$ cat config.mk
export PLATFORM = asap7
export DESIGN_NAME = data_gen_inj
export DESIGN_NICKNAME = d
export VERILOG_FILES = /design/src/rtl/data_gen_inj.sv
export SDC_FILE = /design/constraint.sdc
export NUM_CORES = 1
export LEC_CHECK = 0
export BUFFER_PORTS_ARGS = -buffer_cell BUFx2_ASAP7_75t_R
export CORE_ASPECT_RATIO = 1.1
export CORE_MARGIN = 1.5
export CORE_UTILIZATION = 30
export CORNER = BC
export CTS_CLUSTER_SIZE = 10
export DETAILED_ROUTE_END_ITERATION = 8
export HOLD_SLACK_MARGIN = 2.0
export SLEW_MARGIN = 20
export SYNTH_ARGS = -nofsm -noshare
export SYNTH_HDL_FRONTEND = slang
export SYNTH_SLANG_ARGS = --single-unit
$ cat constraint.sdc
# times in ps, capacitances in fF
create_clock -name clk -period 480 [get_ports clk]
set_clock_uncertainty 5 [all_clocks]
set_input_delay 72 -clock clk [delete_from_list [all_inputs] [get_ports clk]]
set_output_delay 72 -clock clk [all_outputs]
set_load 1 [all_outputs]
$ cat src/rtl/data_gen_inj.sv
// Packet source: header {ID, seq}, running data words and a checksum trailer on an
// AXI-Stream master, with on-demand ID / data / checksum error injection.
module data_gen_inj #(
  parameter int         PACKET_WORD_LEN_BITS = 16,
  parameter int         PACKET_LEN_WORDS     = 12,
  parameter logic [7:0] PACKET_ID            = 8'hAE,
  parameter int         PACKET_PAUSE_TICKS   = 10
) (
  input  logic                            clk,
  input  logic                            rst,
  input  logic                            gen_en,
  input  logic                            inj_data_err,
  input  logic                            inj_id_err,
  input  logic                            inj_cs_err,
  output logic [PACKET_WORD_LEN_BITS-1:0] m_axis_tdata,
  output logic                            m_axis_tvalid,
  output logic                            m_axis_tlast,
  input  logic                            m_axis_tready,
  output logic [31:0]                     pkt_cnt,
  output logic [31:0]                     inj_cnt,
  output logic                            busy,
  output logic [1:0]                      dbg_state
);

  // Handshake: a word moves only on a cycle with tvalid && tready. Once tvalid is
  // high, tdata and tlast hold and tvalid stays high until that transfer happens.

  localparam int              W          = PACKET_WORD_LEN_BITS;
  localparam int              N          = PACKET_LEN_WORDS;
  localparam int              IW         = $clog2(N);
  localparam logic [IW-1:0]   CS_IDX     = IW'(N - 1);
  localparam logic [IW-1:0]   DATA0_IDX  = IW'(1);
  localparam logic [W-1:0]    LSB        = W'(1);
  localparam bit              USE_PAUSE  = (PACKET_PAUSE_TICKS >= 2);
  localparam logic [31:0]     PAUSE_LAST = USE_PAUSE ? 32'(PACKET_PAUSE_TICKS - 2) : 32'd0;
  localparam int              F_ID       = 0;
  localparam int              F_DATA     = 1;
  localparam int              F_CS       = 2;

  typedef enum logic [1:0] {
    ST_IDLE  = 2'd0,
    ST_SEND  = 2'd1,
    ST_PAUSE = 2'd2
  } state_t;

  state_t        state_q,     state_d;
  logic [W-1:0]  tdata_q,     tdata_d;
  logic          tvalid_q,    tvalid_d;
  logic          tlast_q,     tlast_d;
  logic          busy_q,      busy_d;
  logic [IW-1:0] word_idx_q,  word_idx_d;
  logic [W-1:0]  data_cnt_q,  data_cnt_d;
  logic [W-1:0]  csum_q,      csum_d;
  logic [31:0]   pkt_cnt_q,   pkt_cnt_d;
  logic [31:0]   inj_cnt_q,   inj_cnt_d;
  logic [31:0]   pause_cnt_q, pause_cnt_d;
  logic [2:0]    pend_q,      pend_d;
  logic [2:0]    act_q,       act_d;

  logic [2:0]    inj_req;
  logic          accept;
  logic [IW-1:0] next_idx;
  logic [W-1:0]  sum_next;
  logic [W-9:0]  seq;

  assign inj_req  = {inj_cs_err, inj_data_err, inj_id_err};
  assign accept   = tvalid_q & m_axis_tready;
  assign next_idx = word_idx_q + IW'(1);
  assign sum_next = csum_q + tdata_q;
  assign seq      = (W-8)'(pkt_cnt_q);

  always_comb begin
    state_d     = state_q;
    tdata_d     = tdata_q;
    tvalid_d    = tvalid_q;
    tlast_d     = tlast_q;
    word_idx_d  = word_idx_q;
    data_cnt_d  = data_cnt_q;
    csum_d      = csum_q;
    pkt_cnt_d   = pkt_cnt_q;
    inj_cnt_d   = inj_cnt_q;
    pause_cnt_d = pause_cnt_q;
    pend_d      = pend_q | inj_req;
    act_d       = act_q;

    case (state_q)
      ST_IDLE: begin
        if (gen_en) begin
          // A request arriving on this very edge still belongs to this packet.
          act_d      = pend_q | inj_req;
          pend_d     = '0;
          state_d    = ST_SEND;
          tvalid_d   = 1'b1;
          tlast_d    = 1'b0;
          word_idx_d = '0;
          csum_d     = '0;
          tdata_d    = {PACKET_ID ^ {8{act_d[F_ID]}}, seq};
        end
      end

      ST_SEND: begin
        if (accept) begin
          if (tlast_q) begin
            pkt_cnt_d   = pkt_cnt_q + 32'd1;
            if (|act_q) inj_cnt_d = inj_cnt_q + 32'd1;
            act_d       = '0;
            tvalid_d    = 1'b0;
            tlast_d     = 1'b0;
            pause_cnt_d = '0;
            state_d     = USE_PAUSE ? ST_PAUSE : ST_IDLE;
          end else begin
            word_idx_d = next_idx;
            csum_d     = sum_next;
            if (word_idx_q != '0) data_cnt_d = data_cnt_q + W'(1);
            if (next_idx == CS_IDX) begin
              tdata_d = act_q[F_CS] ? (sum_next ^ LSB) : sum_next;
              tlast_d = 1'b1;
            end else begin
              tdata_d = data_cnt_d;
              if (act_q[F_DATA] && next_idx == DATA0_IDX) tdata_d = data_cnt_d ^ LSB;
            end
          end
        end
      end

      ST_PAUSE: begin
        // The IDLE cycle that samples gen_en is the final idle tick of the gap.
        if (pause_cnt_q == PAUSE_LAST) state_d = ST_IDLE;
        else pause_cnt_d = pause_cnt_q + 32'd1;
      end

      default: state_d = ST_IDLE;
    endcase

    busy_d = (state_d != ST_IDLE);
  end

  always_ff @(posedge clk) begin
    if (rst) begin
      state_q     <= ST_IDLE;
      tdata_q     <= '0;
      tvalid_q    <= 1'b0;
      tlast_q     <= 1'b0;
      busy_q      <= 1'b0;
      word_idx_q  <= '0;
      data_cnt_q  <= '0;
      csum_q      <= '0;
      pkt_cnt_q   <= '0;
      inj_cnt_q   <= '0;
      pause_cnt_q <= '0;
      pend_q      <= '0;
      act_q       <= '0;
    end else begin
      state_q     <= state_d;
      tdata_q     <= tdata_d;
      tvalid_q    <= tvalid_d;
      tlast_q     <= tlast_d;
      busy_q      <= busy_d;
      word_idx_q  <= word_idx_d;
      data_cnt_q  <= data_cnt_d;
      csum_q      <= csum_d;
      pkt_cnt_q   <= pkt_cnt_d;
      inj_cnt_q   <= inj_cnt_d;
      pause_cnt_q <= pause_cnt_d;
      pend_q      <= pend_d;
      act_q       <= act_d;
    end
  end

  assign m_axis_tdata  = tdata_q;
  assign m_axis_tvalid = tvalid_q;
  assign m_axis_tlast  = tlast_q;
  assign pkt_cnt       = pkt_cnt_q;
  assign inj_cnt       = inj_cnt_q;
  assign busy          = busy_q;
  assign dbg_state     = state_q;

endmodule
Word-level counts from Yosys, hierarchy flattened
Cells that the tools add are included.

Divide/modulo/power cells: 0. Add/subtract/negate cells: 6. Mux-type cells: 43. $lt $le $gt $ge: 0. Shift-type cells: 0. Bitwise operators: 6. Equal/unequal tests: 10. Multiply operators: 0. Reduce and logical (&&, ||, !) cells: 14.

Operators with widths (number): $mux W16 (11); $add A32 B1 Y32 const B (3); $mux W32 (3); $pmux W16 S2 (2); $pmux W32 S2 (1); $eq A32 B4 Y1 const B (1); $add A16 B1 Y16 const B (1); $add A16 B16 Y16 (1); $reduce_and A4 Y1 (4); $mux W3 (5); $mux W4 (3); $ne A2 B2 Y1 const B (5); $mux W1 (9); $reduce_and A3 Y1 (3); $mux W2 (4); $pmux W4 S2 (1); $pmux W2 S3 (1); $pmux W3 S2 (1); $reduce_bool A2 Y1 (3); $not A5 Y5 (1); $add A4 B1 Y4 const B (1); $eq A4 B1 Y1 const B (1); $eq A4 B4 Y1 const B (1); $pmux W1 S2 (2); other kinds (9) (11).

Memories kept: 0. Input bits: 7. Memory bits (read-only): 0. Register bits after elaboration: 159. Bits in latches: 0. Output and inout bits: 85. Memory bits (writable): 0.

Logic depth before layout (Yosys ltp)
Gate-level depths: netlist (run 1).

Depth after elaboration: 11. Depth in mapped cells: 10. Mapped depth without buffers: 9.

Worst setup path before layout (run 1)
OpenSTA, ideal clock, no wires.

Path kind: in2reg. From: in m_axis_tready. To: reg pkt_cnt_q[26], in the netlist pkt_cnt[26]. Cell stages on the path: 9. Arrival time: 276.2 ps. Required time: 460.0 ps. Path slack: 183.7 ps. Cells stage by stage: INVx1 -> OR5x1 -> OR5x1 -> BUFx3 -> OR4x1 -> BUFx6f -> OR5x1 -> XNOR2x1 -> AND2x2.

Word-level cells in the longest chain between the ends: 2.

RTL lines: start: declaration (RTL line 18) `input logic m_axis_tready,`; $and A1 B1 Y1 (RTL line 67) `assign accept = tvalid_q & m_axis_tready;`; $reduce_and A3 Y1 (no line); end signal: assignment (RTL line 162) `pkt_cnt_q <= pkt_cnt_d;`; end: declaration (RTL line 54) `logic [31:0] pkt_cnt_q, pkt_cnt_d;`.

Every way passes these cells. A chain may end at the register's enable or synchronous reset.

Worst setup path in the final report (run 1)
From: reg state_q[0], in the netlist dbg_state[0]. To: reg data_cnt_q[6].

Word-level cells in the longest chain between the ends: 2.

RTL lines: start: declaration (RTL line 46) `state_t state_q, state_d;`; start signal: assignment (RTL line 154) `state_q <= state_d;`; $eq A2 B1 Y1 (RTL line 86) `case (state_q)`; $reduce_and A3 Y1 (no line); end signal: assignment (RTL line 160) `data_cnt_q <= data_cnt_d;`; end: declaration (RTL line 52) `logic [W-1:0] data_cnt_q, data_cnt_d;`.

Every way passes these cells.

==> results of run 1 <==
==> worst max-delay path, stage by stage (launching register included) <==
cell      delay (ps)
DFFHQNx1          45
INVx1             22
NAND2x1           55
OA22x2            62
NAND2x1           63
OR4x1             40
XOR2x2            26
AND2x2            14
==> flip-flops by register name, summed over array words and instances, names as in the netlist <==
name,flops
m_axis_tdata,16
pend_q,3
m_axis_tvalid,1
m_axis_tlast,1
busy,1
data_cnt_q,16
dbg_state,2
act_q,3
inj_cnt,32
pkt_cnt,32
csum_q,16
pause_cnt_q,32
word_idx_q,4
==> synthesized netlist by cell type <==
cell	count	area (sq um)
AND2x2	69	6.04
AND3x1	65	5.69
AND4x1	13	1.33
AND5x1	8	0.933
AO21x1	36	3.15
AO221x1	4	0.583
AO22x1	1	0.131
AO31x2	1	0.233
AO32x1	10	1.17
AO33x2	1	0.146
AOI211x1	9	1.57
AOI21x1	14	1.63
AOI221x1	2	0.408
BUFx2	47	3.43
BUFx3	1	0.0875
BUFx6f	2	0.292
DFFHQNx1	159	46.4
FAx1	1	0.204
INVx1	124	5.42
INVx3	1	0.0729
MAJx2	11	1.44
NAND2x1	53	4.64
NAND3x1	1	0.160
NOR2x1	28	2.45
NOR3x1	5	0.802
OA211x2	26	3.03
OA21x2	39	3.98
OA221x2	1	0.233
OA22x2	2	0.292
OA31x2	1	0.219
OAI21x1	33	3.85
OAI22x1	10	1.46
OR2x2	27	2.36
OR2x6	1	0.175
OR3x1	70	6.12
OR4x1	47	4.80
OR5x1	19	2.22
XNOR2x1	1	0.175
XNOR2x2	48	7.70
XOR2x2	27	4.33
==> logic make-up (layout without fill, tap and decap cells) <==
| group | Yosys count | count (layout) |
|---|---|---|
| adders and majority gates | 12 | 12 |
| AOI/OAI and AO/OA | 190 | 190 |
| xor gates and xnor gates | 76 | 76 |
| DFF | 159 | 159 |
| buffers and inverters | 175 | 252 |
| and+or+nand+nor | 406 | 406 |
==> layer usage <==
| metal | track usage (%) | wire length (microns) |
|---|---|---|
| M7 | 0 | 0 |
| M3 | 11.5 | 1300 |
| M4 | 1.90 | 179 |
| M5 | 1.60 | 61 |
| M6 | 0 | 0 |
| M2 | 13.6 | 1160 |
==> cell type report <==
| class | instances | area share (%) |
|---|---|---|
| Clock buffer | 23 | 4.84 |
| Clock inverter | 9 | 0.961 |
| Inverter | 125 | 3.78 |
| Multi-Input combinational cell | 684 | 50.6 |
| Sequential cell | 159 | 31.8 |
| Tap cell | 160 | 3.20 |
| Timing Repair Buffer | 95 | 4.80 |
==> how the worst min path moves through the flow <==
stage / from / end / slack, ps / depth (start not counted)
after floorplan: pause_cnt_q[14]$_SDFFE_PP0P_ / pause_cnt_q[14]$_SDFFE_PP0P_ / 32 / 1
after global placement: pause_cnt_q[14]$_SDFFE_PP0P_ / pause_cnt_q[14]$_SDFFE_PP0P_ / 34 / 1
final: inj_data_err / pend_q[1]$_SDFF_PP0_ / 16 / 2
after detailed placement: pause_cnt_q[14]$_SDFFE_PP0P_ / pause_cnt_q[14]$_SDFFE_PP0P_ / 34 / 1
after global routing: inj_data_err / pend_q[1]$_SDFF_PP0_ / 14 / 2
after CTS: inj_data_err / pend_q[1]$_SDFF_PP0_ / 19 / 2
==> cell usage in the layout, fill, tap and decap left out, types with 5 or more instances in the layout <==
master / n
OA21x2: 39
OR2x2: 27
OR4x1: 47
BUFx2: 92
AND3x1: 65
NOR3x1: 5
MAJx2: 11
INVx1: 123
OR3x1: 70
AOI211x1: 9
AND4x1: 13
OAI22x1: 10
AOI21x1: 14
NOR2x1: 28
OAI21x1: 33
BUFx16f: 16
NAND2x1: 53
AND2x2: 69
AO21x1: 36
OA211x2: 26
AO32x1: 10
XNOR2x2: 48
OR5x1: 19
AND5x1: 8
XOR2x2: 27
DFFHQNx1: 159
==> report_power, final <==
group / total, mW / internal [mW] / switching, mW
clock network: 0.689 / 0.440 / 0.249
registers: 0.526 / 0.513 / 0.0127
logic: 0.111 / 0.0509 / 0.0600
total: 1.33 / 1.00 / 0.322
==> stage by stage <==
stage | setup slack [ps] | hold WS [ps] | std cells | power (mW)
after global placement | 113 | 33.8 | 1223 | 0.653
after CTS | 128 | 19.3 | 1255 | 1.33
after floorplan | 184 | 32.1 | 1018 | 0.636
after detailed placement | 112 | 33.9 | 1223 | 0.653
after global routing | 109 | 13.9 | 1255 | 1.36
final | 118 | 16.1 | 1255 | 1.33
==> impl_metrics.toml, run 1 <==
[timing]
setup_violations = 0
min_period_ps = 362
fin_crit_sh_pct = 75.3
rsz0062_at_grt = "no"
finalHoldViolations = 0
setup_tns_ps = 0
max_freq_mhz = 2770
tightest_slew_ps = 145
drv_slew = 0
worst_slew_margin_rel_pct = 54.7

[power_and_ir_drop]
power.leakage_nw = 95.3
ir_drop_uv = 4190
powerDensity_nw_per_um2 = 9110

[floorplanning]
rows = 80
start_util_pct = 30.3
core_area_sq_um = 427
die_y_microns = 24.8
die-area_sq_um = 565
io_pins = 92
die_width_microns = 22.8

[worst_setup_path]
crit_fanout = 22
worstPathRequired_ps = 522
worstSetupStartpoint = "dbg_state[0]$_SDFF_PP0_"
path_class = "reg -> reg"
rr_endpoint = "data_cnt_q[6]$_SDFFE_PP0P_"
crit_end = "data_cnt_q[6]$_SDFFE_PP0P_"
cp-start-kind = "flop"
crit_arrival_ps = 403
rrSetupSlack_ps = 118
r2r_start = "dbg_state[0]$_SDFF_PP0_"
reg2regPathDepth = 7
worst_setup_path_end_kind = "flop"

[cells_and_area]
multi_input_comb_area_sq_um = 73.6
n_antenna_cell = 0
num-nets-final = 1090
stdcell_area_sq_um = 146
regArea_sq_um = 46.4
areaGrowthSynthToFinish_pct = 12.6
fill_cells = 2000
fin_util_pct = 34.1
drive_above_1_share_pct = 35.0

[routing]
wl_per_cell_microns = 2.15
antenna_left = 0
drt_iter0_markers = 182
drt_wl_total_mm = 2.70
route.detailed.drc = 0
via_per_inst = 7.24
via_count = 9082
firstDrtPassIters = 4

[placed_design]
hpwl_mm = 1.95
portBuffers = 91
placed_area_sq_um = 137
gp_congestion = 0.537

[synthesis]
synthAdderAreaFrac_pct = 1.27
synth_compound_area_share_pct = 17.1
syn_nets = 1026
syn-mean-instance-area_sq_um = 0.127
netlist-cell-type-count = 40
synth-seq-cells = 159
synth_xor_area_share_pct = 9.44
synth_cells = 1018
synth_warnings = 1
synth-simple-area-share_pct = 29.2
ys_seq_area_share_pct = 35.9
synth_comb_area_leader = "simple AND/OR/NAND/NOR gates"
syn_area_sq_um = 129

[global_routing]
grtUsageTotal_pct = 5.86
grt_pass1_vias = 8367
gr-total-overflow = 0
grt_max_degree = 63
grt_pass1_wl_mm = 4.28

[cts]
clockBufferDepth = 2
cts_made_buffers = 17
cts_setup_buffers = 0
insertion_delay_ps = 67
root_buffer = "BUFx8"
cts-htree-levels = 4
clkTransAtPathRegs_ps = 12
ctsResizeCount = 0
cts_tree = "done"
clock_sinks = 159
postCtsHoldBufs = 0

[worst_hold_path]
hold_path.class = "in -> reg"

[job]
maxCapViolations = 0

[run_status]
status = "completed"
No activity file was read; power rests on OpenSTA's default activity.
==> run 2: changes to the inputs <==
==> constraint.sdc (replaced) <==
# times in ps, capacitances in fF
create_clock -name clk -period 360 [get_ports clk]
set_clock_uncertainty 5 [all_clocks]
set_input_delay 54 -clock clk [delete_from_list [all_inputs] [get_ports clk]]
set_output_delay 54 -clock clk [all_outputs]
set_load 1 [all_outputs]
==> run 2 against run 1 <==
Against the previous run: cell count up 0.72%; critical path depth up 1; non-clock buffer count up 10; sequential cell count unchanged; via count up 1.2%; sequential power up 33%; hold slack better by 1.3 ps; count of clock-buffer cells in the layout up 4; critical path type unchanged; largest cell class unchanged; largest power group unchanged.
==> impl_metrics.toml, run 2 (synthesis gave the netlist of run 1 again) <==
[run_status]
status = "completed"

[cells_and_area]
fin_util_pct = 34.2
num-nets-final = 1100
areaGrowthSynthToFinish_pct = 13.1
final_common_cell = "DFFHQNx1"
layout.cells.most_common_list = "DFFHQNx1, INVx1, BUFx2, OR3x1, AND2x2"
drive_above_1_share_pct = 35.5
n_antenna_cell = 0

[worst_setup_path]
crit_path_frequent_cell = "OR5x1"
crit_slowest_cell = "DFFHQNx1"
crit_arrival_ps = 354
cp-start-kind = "flop"
worstPathRequired_ps = 400
path_cells = "INVx3, OR5x1, BUFx3, OR5x1, OR4x1, OR2x6, OR5x1, AOI211x1"
worst_setup_path_end_kind = "flop"
r2r_start = "dbg_state[1]$_SDFF_PP0_"
path_class = "reg -> reg"
crit_fanout = 14
crit_path_max_incr_delay_ps = 56
worstSetupStartpoint = "dbg_state[1]$_SDFF_PP0_"

[placed_design]
portBuffers = 91
hpwl_mm = 1.96
gp_congestion = 0.538

[cts]
clkTransAtPathRegs_ps = 11
clock_sinks = 159
root_buffer = "BUFx8"
cts_made_buffers = 17
cts-htree-levels = 4
cts_tree = "done"
cts_setup_buffers = 0
clockBufferDepth = 2
insertion_delay_ps = 61

[timing]
worst_slew_margin_rel_pct = 62.7
max_freq_mhz = 3190
tightest_slew_ps = 120
finalHoldViolations = 0
fin_crit_sh_pct = 87.2
min_period_ps = 314
setup_tns_ps = 0
setup_violations = 0
rsz0062_at_grt = "no"
fin_hold_ws_ps = 17.4
drv_slew = 0

[routing]
antenna_left = 0
wl_per_cell_microns = 2.16
via_count = 9189
via_per_inst = 7.27
drt_iter0_markers = 183
drt_wl_total_mm = 2.73
firstDrtPassIters = 3
route.detailed.drc = 0

[worst_hold_path]
min_from = "inj_data_err"
hold_path.class = "in -> reg"

[floorplanning]
rows = 80
die-area_sq_um = 565
core_area_sq_um = 427
die_width_microns = 22.8
io_pins = 92
die_y_microns = 24.8
start_util_pct = 30.3

[global_routing]
grt_pass1_vias = 8281
grtUsageTotal_pct = 5.85
grt_pass1_wl_mm = 4.27
gr-total-overflow = 0
grt_max_degree = 65

[job]
maxCapViolations = 0

[power_and_ir_drop]
powerDensity_nw_per_um2 = 12200
power.leakage_nw = 96.5
ir_drop_uv = 6070
## run 2: cell type report
cell class	count	area, sq um
clock buffer	27	7.81
sequential	159	46.4
multi-input combinational	684	73.6
fill	1993	281
clock inverter	4	0.321
timing repair buffer	105	7.87
inverter	125	5.51
tap	160	4.67
## run 2: power breakdown
group | total [mW] | switching [mW] | internal, mW
Combinational | 0.151 | 0.0810 | 0.0699
Clock | 0.931 | 0.303 | 0.628
Sequential | 0.702 | 0.0169 | 0.685
## run 2: worst paths after layout
kind,to,slack [ps],cells after the start
hold reg to reg,pause_cnt_q[14]$_SDFFE_PP0P_,37,1
setup / recovery,pkt_cnt[27]$_SDFFE_PP0P_,46,8
setup reg to reg,pkt_cnt[27]$_SDFFE_PP0P_,46,8
hold / removal,pend_q[1]$_SDFF_PP0_,17,3
## run 2: worst max-delay path, delay by kind of cell, from the launching register on
| kind | cells | cell delay (ps) |
|---|---|---|
| compound gates | 1 | 11 |
| buf+inv | 2 | 34 |
| flops | 1 | 56 |
| simple gates | 5 | 185 |
## run 2: routing by layer
layer	global-route usage (%)	vias up	routed length, microns
M1	-	3664	-
M2	14.0	5082	1170
M3	11.0	373	1290
M4	1.81	70	182
M5	1.84	0	76
M6	0	0	0
M7	0	-	0
## run 2: what timing repair did
action,4_1_cts,5_1_grt
gates resized for setup,0,0
hold buffers,3,0
setup endpoints to repair,0,0
endpoints found under the hold margin,3,0
## run 2: through the flow
stage | cells | area [sq um] | worst slack [ps] | power (mW)
2_1_floorplan | 1018 | 129 | 81.7 | 0.848
3_3_place_gp | 1230 | 138 | 44.6 | 0.872
3_5_place_dp | 1230 | 138 | 44.5 | 0.872
4_1_cts | 1264 | 146 | 47.1 | 1.80
5_1_grt | 1264 | 146 | 40.4 | 1.82
6_report | 1264 | 146 | 46.2 | 1.78
==> run 3: changes to the inputs <==
--- a/config.mk
+++ b/config.mk
@@ -13,6 +13,7 @@
 export CTS_CLUSTER_SIZE = 10
 export DETAILED_ROUTE_END_ITERATION = 8
 export HOLD_SLACK_MARGIN = 2.0
+export RECOVER_POWER = 25
 export SLEW_MARGIN = 20
 export SYNTH_ARGS = -nofsm -noshare
 export SYNTH_HDL_FRONTEND = slang
==> run 3 against run 2 <==
Against the previous run: fmax down 2.0%; critical path type unchanged; via count unchanged; utilization about the same; first-iteration DRC count unchanged; sequential share of layout area about the same; global-route usage unchanged.
==> impl_metrics.toml, run 3 (synthesis gave the netlist of run 1 again) <==
[run_status]
status = "completed"

[global_routing]
grt_pass1_wl_mm = 4.27
grt_max_degree = 65
gr-total-overflow = 0
grt_pass1_vias = 8281
grtUsageTotal_pct = 5.85

[cells_and_area]
final_common_cell = "DFFHQNx1"
n_antenna_cell = 0
drive_above_1_share_pct = 35.5
areaGrowthSynthToFinish_pct = 13.0
num-nets-final = 1100
layout.cells.most_common_list = "DFFHQNx1, INVx1, BUFx2, OR3x1, AND2x2"
fin_util_pct = 34.2

[worst_setup_path]
crit_arrival_ps = 360
crit_path_frequent_cell = "OR5x1"
crit_slowest_cell = "DFFHQNx1"
path_cells = "INVx3, OR5x1, BUFx2, OR5x1, OR4x1, OR2x6, OR5x1, AOI211x1"
crit_path_max_incr_delay_ps = 56
worstPathRequired_ps = 400
path_class = "reg -> reg"
cp-start-kind = "flop"
crit_fanout = 14
worst_setup_path_end_kind = "flop"

[routing]
firstDrtPassIters = 3
via_per_inst = 7.27
drt_iter0_markers = 183
route.detailed.drc = 0
drt_wl_total_mm = 2.73
wl_per_cell_microns = 2.16
antenna_left = 0
via_count = 9189

[floorplanning]
io_pins = 92
rows = 80
die-area_sq_um = 565
die_y_microns = 24.8
core_area_sq_um = 427
die_width_microns = 22.8
start_util_pct = 30.3

[cts]
cts_setup_buffers = 0
root_buffer = "BUFx8"
clkTransAtPathRegs_ps = 11
cts_made_buffers = 17
cts-htree-levels = 4
clock_sinks = 159
insertion_delay_ps = 61
clockBufferDepth = 2
cts_tree = "done"

[timing]
fin_crit_sh_pct = 89.0
worst_slew_margin_rel_pct = 62.7
fin_hold_ws_ps = 17.4
drv_slew = 0
finalHoldViolations = 0
max_freq_mhz = 3120
setup_tns_ps = 0
setup_violations = 0
tightest_slew_ps = 120
min_period_ps = 320
rsz0062_at_grt = "no"

[placed_design]
gp_congestion = 0.538
hpwl_mm = 1.96
portBuffers = 91

[power_and_ir_drop]
powerDensity_nw_per_um2 = 12200
power_mw = 1.78
power.leakage_nw = 96.5
ir_drop_uv = 6070

[job]
maxCapViolations = 0

[worst_hold_path]
hold_path.class = "in -> reg"
## run 3: worst max-delay path: cells and delay by family (launching register included)
kind            cells  cell delay (ps)
simple gates        5              185
buf+inv             2               39
compound gates      1               11
flops               1               56
## run 3: what timing repair did
item / in CTS / in global routing
hold endpoints to repair: 3 / 0
gates resized for setup: 0 / 0
hold buffers: 3 / 0
## run 3: path summary, 6_finish.rpt
kind / from / endpoint / slack [ps] / depth (start not counted)
setup / recovery: dbg_state[1]$_SDFF_PP0_ / pkt_cnt[27]$_SDFFE_PP0P_ / 40 / 8
hold / removal: inj_data_err / pend_q[1]$_SDFF_PP0_ / 17 / 3
setup reg to reg: dbg_state[1]$_SDFF_PP0_ / pkt_cnt[27]$_SDFFE_PP0P_ / 40 / 8
hold reg to reg: pause_cnt_q[14]$_SDFFE_PP0P_ / pause_cnt_q[14]$_SDFFE_PP0P_ / 37 / 1
## run 3: layout make-up
class	instances	area [sq um]
fillers	1994	281
multi-input cells	684	73.6
flip-flops and latches	159	46.4
repair buffers	105	7.86
clock buffers	27	7.81
inverters	125	5.51
well taps	160	4.67
clock inverters	4	0.321
## run 3: per-stage QoR
stage                     setup WS (ps)  cells  instance area, sq um
after floorplan                    81.7   1018                   129
after global placement             44.6   1230                   138
after detailed placement           44.5   1230                   138
after CTS                          47.1   1264                   146
after global routing               33.6   1264                   146
final                              39.8   1264                   146
## run 3: report_power, final
part | switching [mW] | internal (mW) | total (mW)
clock network | 0.303 | 0.628 | 0.931
registers | 0.0169 | 0.685 | 0.702
logic | 0.0810 | 0.0699 | 0.151
total | 0.401 | 1.38 | 1.78
## run 3: per-layer routing
metal  wire, microns  global-route usage [%]  vias to the layer above
M1                 -                       -                     3664
M2              1170                    14.0                     5082
M3              1290                    11.0                      373
M4               182                    1.81                       70
M5                76                    1.84                        0
M6                 0                       0                        0
M7                 0                       0                        -
